`config.mk`:
```
export PLATFORM = asap7
export DESIGN_NAME = output_port_arbiter
export DESIGN_NICKNAME = d
export VERILOG_FILES = /design/src/rtl/output_port_arbiter_pkg.sv /design/src/rtl/output_port_arbiter_rr_arbiter.sv /design/src/rtl/output_port_arbiter.sv
export SDC_FILE = /design/constraint.sdc
export NUM_CORES = 1
export LEC_CHECK = 0
export ABC_CLOCK_PERIOD_IN_PS = 580
export BUFFER_PORTS_ARGS = -buffer_cell BUFx2_ASAP7_75t_R
export CORE_ASPECT_RATIO = 1.25
export CORE_UTILIZATION = 35
export CORNER = TC
export CTS_CLUSTER_SIZE = 14
export DETAILED_ROUTE_END_ITERATION = 12
export GPL_TIMING_DRIVEN = 0
export SLEW_MARGIN = 0
export SYNTH_ARGS = -nofsm -noshare
export SYNTH_HDL_FRONTEND = slang
export SYNTH_SLANG_ARGS = --single-unit
```
`constraint.sdc`:
```
# times in ps, capacitances in fF
create_clock -name i_clk -period 580 [get_ports i_clk]
set_input_delay 87 -clock i_clk [delete_from_list [all_inputs] [get_ports i_clk]]
set_output_delay 87 -clock i_clk [all_outputs]
set_load 1 [all_outputs]
```
`src/rtl/output_port_arbiter_pkg.sv`:
```
// NoC-wide constants shared by the router and its per-output-port arbiters.
package pa_noc;

  localparam int N_PORTS      = 5;
  localparam int PACKET_WIDTH = 32;

  typedef enum logic [2:0] {
    LOCAL = 3'd0,
    NORTH = 3'd1,
    SOUTH = 3'd2,
    EAST  = 3'd3,
    WEST  = 3'd4
  } port_e;

endpackage

```
`src/rtl/output_port_arbiter_rr_arbiter.sv`:
```
// Combinational round-robin picker: the first set request at or above ptr,
// wrapping from N-1 back to 0.
module rr_arbiter #(
  parameter int N  = 5,
  parameter int IW = (N > 1) ? $clog2(N) : 1
) (
  input  logic [N-1:0]  req,
  input  logic [IW-1:0] ptr,
  output logic [N-1:0]  grant,
  output logic [IW-1:0] index,
  output logic          any
);

  // Scan N candidates starting at ptr; the first hit wins and later hits are ignored.
  always_comb begin
    int cand;
    grant = '0;
    index = '0;
    any   = 1'b0;
    cand  = 0;
    for (int off = 0; off < N; off++) begin
      cand = int'(ptr) + off;
      if (cand >= N) cand = cand - N;
      if (!any && req[cand]) begin
        any         = 1'b1;
        grant[cand] = 1'b1;
        index       = IW'(cand);
      end
    end
  end

endmodule

```
`src/rtl/output_port_arbiter.sv`:
```
// One output port of the router: round-robin pops one head packet per cycle
// into a single registered output slot, holding it under backpressure.
module output_port_arbiter
  import pa_noc::*;
#(
  parameter int N_REQ   = 5,
  parameter int STALL_W = 8
) (
  input  logic                          i_clk,
  input  logic                          i_rst,
  input  logic [N_REQ-1:0]              i_req,
  input  logic [N_REQ*PACKET_WIDTH-1:0] i_data,
  output logic [N_REQ-1:0]              o_pop,
  output logic [PACKET_WIDTH-1:0]       o_data,
  output logic                          o_valid,
  input  logic                          i_ready,
  output logic [$clog2(N_REQ)-1:0]      o_grantIdx,
  output logic [STALL_W-1:0]            o_stallCount
);

  localparam int IW = $clog2(N_REQ);

  logic [IW-1:0]           ptr_q, ptr_d;
  logic [PACKET_WIDTH-1:0] data_q, data_d;
  logic                    valid_q, valid_d;
  logic [IW-1:0]           idx_q, idx_d;
  logic [STALL_W-1:0]      stall_q, stall_d;

  logic [N_REQ-1:0]        grant;
  logic [IW-1:0]           sel_idx;
  logic                    any_req;
  logic                    slot_free;
  logic                    pop_en;
  logic [PACKET_WIDTH-1:0] sel_data;

  rr_arbiter #(
    .N  (N_REQ),
    .IW (IW)
  ) u_rr (
    .req   (i_req),
    .ptr   (ptr_q),
    .grant (grant),
    .index (sel_idx),
    .any   (any_req)
  );

  assign slot_free = !valid_q || i_ready;
  // Reset gates the pop so no FIFO loses a packet while the slot is being cleared.
  assign pop_en    = slot_free && any_req && !i_rst;
  assign o_pop     = pop_en ? grant : '0;

  // Only the granted slice reaches the mux output, so X on idle inputs stays out.
  always_comb begin
    sel_data = '0;
    for (int k = 0; k < N_REQ; k++) begin
      if (grant[k]) sel_data = i_data[k*PACKET_WIDTH +: PACKET_WIDTH];
    end
  end

  // Next-state for pointer, output slot and saturating stall counter.
  always_comb begin
    ptr_d   = ptr_q;
    data_d  = data_q;
    valid_d = valid_q;
    idx_d   = idx_q;
    stall_d = stall_q;
    if (pop_en) begin
      data_d  = sel_data;
      idx_d   = sel_idx;
      valid_d = 1'b1;
      ptr_d   = (sel_idx == IW'(N_REQ - 1)) ? '0 : sel_idx + 1'b1;
    end else if (valid_q && i_ready) begin
      valid_d = 1'b0;
    end
    if (valid_q && !i_ready && (stall_q != '1)) begin
      stall_d = stall_q + 1'b1;
    end
  end

  // State registers with synchronous reset; a held packet is simply discarded.
  always_ff @(posedge i_clk) begin
    if (i_rst) begin
      ptr_q   <= '0;
      data_q  <= '0;
      valid_q <= 1'b0;
      idx_q   <= '0;
      stall_q <= '0;
    end else begin
      ptr_q   <= ptr_d;
      data_q  <= data_d;
      valid_q <= valid_d;
      idx_q   <= idx_d;
      stall_q <= stall_d;
    end
  end

  assign o_data       = data_q;
  assign o_valid      = valid_q;
  assign o_grantIdx   = idx_q;
  assign o_stallCount = stall_q;

endmodule
```
==> impl_metrics.py, run 1 <==
metrics = {
    "drt": {
        "viasPerCell": 7.14,
        "dr.pass1.iters": 4,
        "drt_iter0_drc": 133,
        "vias": 6302,
        "avgRoutedWirePerCell_um": 2.39,
        "antenna_left": 0,
        "drc": 0,
        "wirelength_um": 2110,
    },
    "synthesis": {
        "yosys.area_share.simple": 0.236,
        "ys_ff_latch": 47,
        "synth.distinct_cells": 45,
        "synth_cells": 550,
        "yosys_warnings": 1,
        "synth-xor-area-share": 0.0121,
        "syn_area_per_cell_um2": 0.120,
        "syn-cell-area_um2": 66.2,
        "synth_comb_area_leader": "compound AO/OA/AOI/OAI gates",
        "ys_seq_area_frac": 0.207,
        "syn_nets": 718,
        "synth_compound_area_frac": 0.436,
        "synth_fa_ha_area_frac": 0.00198,
        "async_flop_share": 0,
        "synthFlopType": "DFFHQNx1",
    },
    "power": {
        "power_density_mw_per_mm2": 13900,
        "max-vdd-ir-drop_uv": 3260,
        "p_leak_nw": 73.9,
    },
    "clock_tree": {
        "postCtsHoldBufs": 0,
        "cts_tree": "built",
        "clk_latency_ps": 59,
        "clock_path_buffers": 2,
        "clock-sinks": 47,
        "path_clk_slew_ps": 27,
        "htreeDepth": 2,
        "cts_setup_buffers": 0,
        "cts_root_buffer": "BUFx4",
        "cts_buffers": 5,
    },
    "floorplan": {
        "pin_count": 217,
        "die_h_um": 17.4,
        "coreArea_um2": 185,
        "die-area_um2": 249,
        "start_util": 0.357,
        "die_w_um": 14.3,
        "rows": 56,
    },
    "critical_path": {
        "reg2reg_to": "o_data[18]$_SDFFE_PP0P_",
        "cp.required_ps": 493,
        "start_kind": "flip-flop",
        "r2r_setup_slack_ps": 103,
        "worst-path-max-fanout": 10,
        "worstSetupPathType": "flip-flop to output port",
        "reg2reg_from": "ptr_q[1]$_SDFFE_PP0P_",
        "r2r_cells": 12,
        "crit_arrival_ps": 480,
        "endpoint_kind": "output port",
    },
    "final_layout": {
        "num_antenna_cells": 0,
        "nFillCells": 1020,
        "fin_util": 0.463,
        "layout.nets": 939,
        "drive_gt1_frac": 0.601,
        "area_delta_synth_final_pct": 29.7,
    },
    "timing": {
        "slew_violations": 0,
        "tightest_slew_ps": 71.3,
        "finalClockSkew_ps": 4.28,
        "fin_crit_sh": 0.977,
        "setup_viol": 0,
        "finalSetupTns_ps": 0,
        "fmax_mhz": 1760,
        "rsz0062_at_grt": "no",
        "slew_headroom": 0.777,
        "layout_min_cycle_time_ps": 567,
        "hold_viol": 0,
    },
    "grt": {
        "grt_pass1_vias": 6129,
        "grt_most_used_layer": "M2",
        "m2_usage": 0.210,
        "grt_usage": 0.100,
        "overflow": 0,
        "grt_pass1_wl_um": 3180,
        "grt_start_max_net_pins": 14,
        "grtUsagem4": 0.0274,
        "globalRoutem3Util": 0.203,
    },
    "flow_run": {
        "maxCapViolCount": 0,
    },
    "placement": {
        "port_buffers": 216,
        "dp_hpwl_um": 1730,
        "place_congestion": 0.569,
    },
    "worst_hold_path": {
        "hold_class": "primary input to flip-flop",
        "worstHoldStart": "i_rst",
        "min_to": "o_stallCount[7]$_SDFFE_PP0P_",
        "hold_depth": 2,
    },
    "status": {
        "outcome": "completed",
    },
}
-- cells in the mapped netlist, types with 5 or more instances --
library cell | count | area (um^2)
BUFx6f | 6 | 0.875
INVx1 | 54 | 2.36
OR3x1 | 14 | 1.22
BUFx2 | 32 | 2.33
OA211x2 | 6 | 0.700
OA21x2 | 73 | 7.45
AOI21x1 | 8 | 0.933
NAND2x1 | 21 | 1.84
AND3x1 | 49 | 4.29
OAI21x1 | 5 | 0.583
BUFx3 | 6 | 0.525
NOR2x1 | 7 | 0.612
OA31x2 | 35 | 7.65
DFFHQNx1 | 47 | 13.7
AO221x1 | 35 | 5.10
AO32x1 | 6 | 0.700
AND2x2 | 51 | 4.46
AND4x1 | 7 | 0.714
BUFx4f | 5 | 0.583
AO21x1 | 42 | 3.67
-- timing repair --
action	4_1_cts	5_1_grt
pin swaps	0	0
resized for setup	1	5
endpoints found under the setup margin	1	5
-- flip-flops by register name, indices dropped and copies added, names as in the netlist --
| register | flops |
|---|---|
| o_stallCount | 8 |
| o_valid | 1 |
| o_grantIdx | 3 |
| o_data | 32 |
| ptr_q | 3 |
-- placed cells by master (no fill, tap or decap), types with 2 or more instances in the layout --
cell type,synthesis,final
AND4x1,7,7
BUFx4f,5,7
BUFx2,32,246
AOI21x1,8,8
AND2x2,51,51
AO32x1,6,6
OR5x1,2,2
BUFx3,6,4
AO211x2,2,2
OAI21x1,5,5
OA31x2,35,35
AO221x1,35,34
AND4x2,2,2
AOI22x1,2,2
XNOR2x2,4,4
OR4x1,2,2
INVx1,54,53
BUFx4,0,5
AO221x2,1,2
NOR3x1,3,3
OA211x2,6,6
OR3x1,14,14
AND3x1,49,49
OR2x2,4,4
DFFHQNx1,47,47
AND5x1,2,2
AND2x4,2,2
NAND2x1,21,21
OA21x2,73,73
NOR2x1,7,7
AO21x1,42,42
INVx2,2,3
BUFx6f,6,7
-- worst max path at each step --
stage / startpoint / endpoint / slack (ps) / cells past startpoint
2_1_floorplan: ptr_q[1]$_SDFFE_PP0P_ / o_pop[0] / 130 / 11
3_3_place_gp: i_req[1] / o_pop[2] / 45 / 12
3_5_place_dp: i_req[1] / o_pop[2] / 45 / 12
4_1_cts: ptr_q[1]$_SDFFE_PP0P_ / o_pop[2] / 3 / 12
5_1_grt: ptr_q[1]$_SDFFE_PP0P_ / o_pop[2] / 0.1 / 12
6_report: ptr_q[2]$_SDFFE_PP0P_ / o_pop[4] / 13 / 12
-- metal layers --
metal | routed length (um) | up-vias | share of wire
M7 | 0 | - | 0
M6 | 0 | 0 | 0
M5 | 170 | 0 | 0.081
M4 | 183 | 151 | 0.087
M3 | 988 | 461 | 0.47
M2 | 768 | 3243 | 0.36
M1 | - | 2447 | -
-- power breakdown --
part           internal (mW)  leakage, nW  switching [mW]  total (mW)
Sequential             0.167         10.7          0.0141       0.181
Combinational          0.495         62.4           0.469       0.963
Clock                 0.0182        0.742          0.0306      0.0488
-- critical path, cell delays in order (launching register included) --
cell and delay, ps:
DFFHQNx1 78, BUFx6f 32, NOR2x1 22, AOI22x1 18, AO32x1 29, BUFx6f 22, AOI211x1 34, AO221x1 42
AO222x2 43, OR2x6 32, BUFx6f 24, AND2x2 23, BUFx2 20
-- cells by family after synthesis --
family / Yosys count
buffers and inverters: 106
AND/OR/NAND/NOR: 169
adder cells (fa/ha/maj): 1
XOR/XNOR: 5
AO/OA/AOI/OAI: 222
flip-flops: 47
-- final cells by class --
type,instances,area [um^2],area share
Timing Repair Buffer,216,15.7,0.183
Clock inverter,1,0.0729,0.000849
Multi-Input combinational cell,397,45.5,0.529
Clock buffer,6,0.583,0.00679
Buffer,48,4.56,0.0531
Tap cell,112,3.27,0.0380
Sequential cell,47,13.7,0.160
Inverter,56,2.49,0.0290
-- per-stage QoR --
step	std cells	hold slack [ps]	power, mW	setup WS (ps)	instance area [um^2]
6_report	883	40.5	1.19	13.3	85.9
5_1_grt	883	38.7	1.24	0.119	85.9
4_1_cts	885	39.9	1.20	3.45	85.9
3_5_place_dp	878	57.9	1.15	44.8	85.2
3_3_place_gp	878	56.5	1.15	45.3	85.2
2_1_floorplan	550	54.1	0.986	130	66.2
Note: power is estimated with default switching activity, not from simulation.
==> run 2, diff against run 1 <==
--- a/config.mk
+++ b/config.mk
@@ -7,9 +7,10 @@
 export LEC_CHECK = 0
 export ABC_CLOCK_PERIOD_IN_PS = 580
 export BUFFER_PORTS_ARGS = -buffer_cell BUFx2_ASAP7_75t_R
-export CORE_ASPECT_RATIO = 1.25
+export CORE_ASPECT_RATIO = 1.1
 export CORE_UTILIZATION = 35
 export CORNER = TC
+export CTS_BUF_LIST = BUFx2_ASAP7_75t_R BUFx4_ASAP7_75t_R BUFx8_ASAP7_75t_R
 export CTS_CLUSTER_SIZE = 14
 export DETAILED_ROUTE_END_ITERATION = 12
 export GPL_TIMING_DRIVEN = 0
==> impl_metrics.py, run 2 (same netlist as run 1, synthesis figures left out) <==
metrics = {
    "status": {
        "outcome": "completed",
    },
    "grt": {
        "grt_pass1_wl_um": 3100,
        "grt_usage": 0.0983,
        "grt_start_max_net_pins": 15,
        "overflow": 0,
        "grt_pass1_vias": 6101,
    },
    "placement": {
        "place_congestion": 0.577,
        "port_buffers": 216,
        "dp_hpwl_um": 1730,
        "dp_worst_setup_slack_ps": 47.2,
        "post-place-cells": 872,
    },
    "critical_path": {
        "path_buf_inv": 5,
        "crit_chain": "BUFx12f -> AND2x4 -> OR3x1 -> AO32x1 -> BUFx6f -> AOI211x1 -> BUFx3 -> AND4x1 -> OA211x2 -> OR2x6 -> BUFx6f -> AND2x2 -> BUFx2",
        "r2r_cells": 12,
        "start_kind": "flip-flop",
        "worstSetupPathType": "flip-flop to output port",
        "cp_top_family": "simple AND/OR/NAND/NOR gates",
        "endpoint_kind": "output port",
        "cp.required_ps": 493,
        "cp-startpoint": "ptr_q[1]$_SDFFE_PP0P_",
        "cpMostUsedCell": "BUFx6f",
        "crit_arrival_ps": 480,
        "cp_slowest_cell": "DFFHQNx1",
        "reg2reg_from": "ptr_q[1]$_SDFFE_PP0P_",
        "worst-path-stages": 13,
        "slowest_delay_ps": 73,
        "worst-path-max-fanout": 10,
    },
    "drt": {
        "m3_length_um": 961,
        "wirelength_um": 2090,
        "vias": 6328,
        "antenna_left": 0,
        "drt_iter0_drc": 180,
        "route.m4.wl_um": 193,
        "drc": 0,
        "viasPerCell": 7.20,
        "dr.pass1.iters": 4,
        "avgRoutedWirePerCell_um": 2.38,
        "wl_m2_um": 743,
    },
    "timing": {
        "whs_ps": 42.4,
        "layout_min_cycle_time_ps": 567,
        "setup_slack_ps": 12.9,
        "slew_headroom": 0.791,
        "fmax_mhz": 1760,
        "setup_viol": 0,
        "rsz0062_at_grt": "no",
        "slew_violations": 0,
        "fin_crit_sh": 0.978,
        "finalSetupTns_ps": 0,
        "finalClockSkew_ps": 4.10,
        "tightest_slew_ps": 67.0,
        "hold_viol": 0,
    },
    "floorplan": {
        "start_util": 0.354,
        "coreArea_um2": 187,
        "die_h_um": 16.4,
        "pin_count": 217,
        "die_w_um": 15.1,
        "die-area_um2": 248,
        "rows": 53,
    },
    "final_layout": {
        "layout_commonest_cell": "BUFx2",
        "final_cell_mix": "BUFx2, OA21x2, INVx1",
        "drive_gt1_frac": 0.603,
        "num_antenna_cells": 0,
        "multi_input_area_um2": 45.5,
        "regArea_um2": 13.7,
        "area_delta_synth_final_pct": 29.7,
        "nFillCells": 1020,
        "instances_no_fill": 879,
        "layout.nets": 940,
        "largest_reg_flops": 32,
    },
    "worst_hold_path": {
        "hold_class": "primary input to flip-flop",
        "worstHoldStart": "i_rst",
        "hold_depth": 2,
    },
    "power": {
        "power.total_mw": 1.19,
        "power_density_mw_per_mm2": 13900,
        "p_leak_nw": 74.1,
        "max-vdd-ir-drop_uv": 3860,
    },
    "clock_tree": {
        "clock-sinks": 47,
        "clock_path_buffers": 2,
        "cts_root_buffer": "BUFx4",
        "clk_latency_ps": 59,
        "cts_buffers": 5,
        "path_clk_slew_ps": 28,
        "cts_tree": "built",
        "htreeDepth": 2,
    },
    "flow_run": {
        "maxCapViolCount": 0,
    },
}
[run 2: area by class of cell]
type / instances / share of cell area
clock inverter: 2 / 0.00153
tap: 106 / 0.0360
multi-input combinational: 397 / 0.529
sequential: 47 / 0.160
clock buffer: 6 / 0.00798
timing repair buffer: 217 / 0.184
buffer: 48 / 0.0521
inverter: 56 / 0.0290
[run 2: layer usage]
layer | up-vias | part of all wire | global-route usage
M7 | - | 0 | 0
M6 | 0 | 0 | 0
M5 | 2 | 0.093 | 0.0513
M4 | 157 | 0.092 | 0.0209
M3 | 466 | 0.46 | 0.196
M2 | 3253 | 0.36 | 0.211
M1 | 2450 | - | -
[run 2: report_power, final]
part	total (mW)	switching, mW	leakage, nW	internal, mW
Clock	0.0547	0.0321	0.964	0.0226
Sequential	0.181	0.0143	10.7	0.167
Combinational	0.959	0.463	62.4	0.496
Total	1.19	0.510	74.1	0.685
[run 2: final timing paths]
path                                                     end  slack [ps]
worst min-delay path                   ptr_q[0]$_SDFFE_PP0P_          42
worst max register to register       o_data[27]$_SDFFE_PP0P_         108
worst min register to register  o_stallCount[7]$_SDFFE_PP0P_          59
worst max-delay path                                o_pop[4]          13
[run 2: worst register-to-register path, stage by stage, from the launching register on]
cell      delay [ps]
DFFHQNx1          73
BUFx12f           32
AND2x4            22
OR3x1             28
AO32x1            33
BUFx6f            22
AOI211x1          34
AO32x1            39
AO211x2           29
OR2x2             38
BUFx2             45
AO221x1           37
OA31x2            28
[run 2: timing repair]
| item | 4_1_cts | 5_1_grt |
|---|---|---|
| endpoints found under the setup margin | 1 | 4 |
| hold buffers | 0 | 0 |
| endpoints found under the hold margin | 0 | 0 |
| setup buffers | 0 | 1 |
| pin swaps | 0 | 0 |
| gates resized for setup | 1 | 4 |
[run 2: metrics by stage]
step,instance area [um^2],util
after global routing,85.9,0.459
final,85.9,0.459
after detailed placement,85.1,0.455
after floorplan,66.2,-
after global placement,85.1,0.455
after CTS,85.9,0.459
==> run 3, diff against run 2 <==
--- a/config.mk
+++ b/config.mk
@@ -5,6 +5,7 @@
 export SDC_FILE = /design/constraint.sdc
 export NUM_CORES = 1
 export LEC_CHECK = 0
+export ABC_AREA = 1
 export ABC_CLOCK_PERIOD_IN_PS = 580
 export BUFFER_PORTS_ARGS = -buffer_cell BUFx2_ASAP7_75t_R
 export CORE_ASPECT_RATIO = 1.1
==> impl_metrics.py, run 3 <==
metrics = {
    "floorplan": {
        "die_w_um": 16.7,
        "die_h_um": 18.2,
        "rows": 59,
        "pin_count": 217,
        "coreArea_um2": 234,
        "start_util": 0.358,
        "die-area_um2": 305,
    },
    "timing": {
        "layout_min_cycle_time_ps": 561,
        "tightest_slew_ps": 91.9,
        "finalClockSkew_ps": 4.89,
        "slew_violations": 0,
        "setup_slack_ps": 18.8,
        "fmax_mhz": 1780,
        "fin_crit_sh": 0.968,
        "setup_viol": 0,
        "hold_viol": 0,
        "slew_headroom": 0.713,
    },
    "final_layout": {
        "num_antenna_cells": 0,
        "area_delta_synth_final_pct": 30.5,
        "drive_gt1_frac": 0.421,
        "regArea_um2": 13.7,
        "multi_input_area_um2": 59.4,
        "nFillCells": 1353,
        "largest_reg_flops": 32,
        "layout.nets": 1199,
        "layout_commonest_cell": "BUFx2",
        "final_cell_mix": "BUFx2, INVx1, NOR2x1",
    },
    "drt": {
        "wirelength_um": 2420,
        "drt_iter0_drc": 50,
        "wl_m2_um": 931,
        "dr.pass1.iters": 4,
        "viasPerCell": 6.26,
        "avgRoutedWirePerCell_um": 2.10,
        "vias": 7196,
        "route.m4.wl_um": 224,
        "m3_length_um": 1070,
        "antenna_left": 0,
        "drc": 0,
    },
    "clock_tree": {
        "postCtsHoldBufs": 0,
        "cts_buffers": 5,
        "clk_latency_ps": 61,
        "clock-sinks": 47,
        "cts_root_buffer": "BUFx4",
        "clock_path_buffers": 2,
        "cts_tree": "built",
        "path_clk_slew_ps": 30,
        "htreeDepth": 2,
    },
    "critical_path": {
        "endpoint_kind": "output port",
        "worst-path-max-fanout": 10,
        "cp.required_ps": 493,
        "crit_arrival_ps": 474,
        "worstSetupPathType": "flip-flop to output port",
        "start_kind": "flip-flop",
    },
    "placement": {
        "dp_worst_setup_slack_ps": -5.23,
        "port_buffers": 216,
        "place_congestion": 0.585,
        "dp_hpwl_um": 2000,
    },
    "grt": {
        "grt_start_max_net_pins": 19,
        "overflow": 0,
        "grt_pass1_vias": 6734,
        "grt_pass1_wl_um": 3570,
        "grt_usage": 0.0944,
    },
    "synthesis": {
        "syn-cell-area_um2": 83.7,
        "post-synth-top-count-cell": "INVx1",
        "ys_seq_area_frac": 0.164,
        "yosysTopAreaCell": "DFFHQNx1",
        "syn_nets": 927,
        "ys_ff_latch": 47,
        "synth_area_leaders": "DFFHQNx1, NOR3x1, NOR2x1",
        "synth.distinct_cells": 28,
        "async_flop_share": 0,
        "yosysTopAreaCellShare": 0.164,
        "synth_cells": 759,
        "synthTopCellsByCount": "INVx1, NOR2x1, NOR3x1, OAI21x1, AOI21x1",
        "syn_area_per_cell_um2": 0.110,
        "synthFlopType": "DFFHQNx1",
        "yosys_warnings": 1,
    },
    "flow_run": {
        "maxCapViolCount": 0,
    },
    "status": {
        "outcome": "completed",
    },
    "worst_hold_path": {
        "hold_class": "flip-flop to flip-flop",
    },
}
-- run 3: metrics by stage --
stage	setup TNS [ps]	hold WS, ps	util	std cells	area (um^2)
floorplan	0	51.4	-	759	83.7
global placement	-2.77	53.5	0.440	1093	103
detailed placement	-5.23	53.4	0.440	1093	103
CTS	0	52.6	0.455	1122	106
global route	-0.951	52.8	0.467	1150	109
finish	0	52.1	0.467	1150	109
-- run 3: worst paths after layout --
path	slack [ps]	end	from	cells after the start
setup / recovery	19	o_pop[1]	ptr_q[2]$_SDFFE_PP0P_	14
hold / removal	52	o_stallCount[4]$_SDFFE_PP0P_	o_stallCount[4]$_SDFFE_PP0P_	1
setup reg to reg	77	o_data[18]$_SDFFE_PP0P_	ptr_q[2]$_SDFFE_PP0P_	18
hold reg to reg	52	o_stallCount[4]$_SDFFE_PP0P_	o_stallCount[4]$_SDFFE_PP0P_	1
-- run 3: logic make-up after synthesis --
family / count (synthesis) / synth area share
flops: 47 / 0.164
simple gates: 298 / 0.420
xor+xnor: 4 / 0.00767
compound gates: 208 / 0.276
buf+inv: 202 / 0.133
-- run 3: timing repair --
item                       4_1_cts  5_1_grt
resized for setup               17       11
pin swaps                        9       20
setup buffers                   22       30
setup endpoints to repair        5        5
gates cloned                     0        0
-- run 3: layer usage --
metal / track usage / vias up
M1: - / 2954
M2: 0.213 / 3682
M3: 0.181 / 426
M4: 0.0254 / 130
M5: 0.0439 / 2
M6: 0 / 2
M7: 0 / -
-- run 3: area by class of cell --
class	instances	share of cell area
sequential	47	0.126
clock buffer	5	0.00467
clock inverter	3	0.00267
multi-input combinational	510	0.544
inverter	157	0.0638
timing repair buffer	268	0.190
tap	118	0.0315
buffer	42	0.0381
-- run 3: worst max-delay path, cell delays in order, from the launching register on --
cell and delay [ps]:
DFFHQNx1 66, BUFx3 26, XNOR2x2 48, NOR2x2 20, NOR2x1 15, OAI21x1 20
INVx1 13, OAI21x1 27, NAND3x2 21, OR3x1 38, AND2x2 24, BUFx6f 21
BUFx6f 24, AND2x4 26, BUFx2 20
Power of run 3 is left out: the tool's default activity adds up to more than one toggle a clock period on the data nets, which glitch-free logic cannot reach.
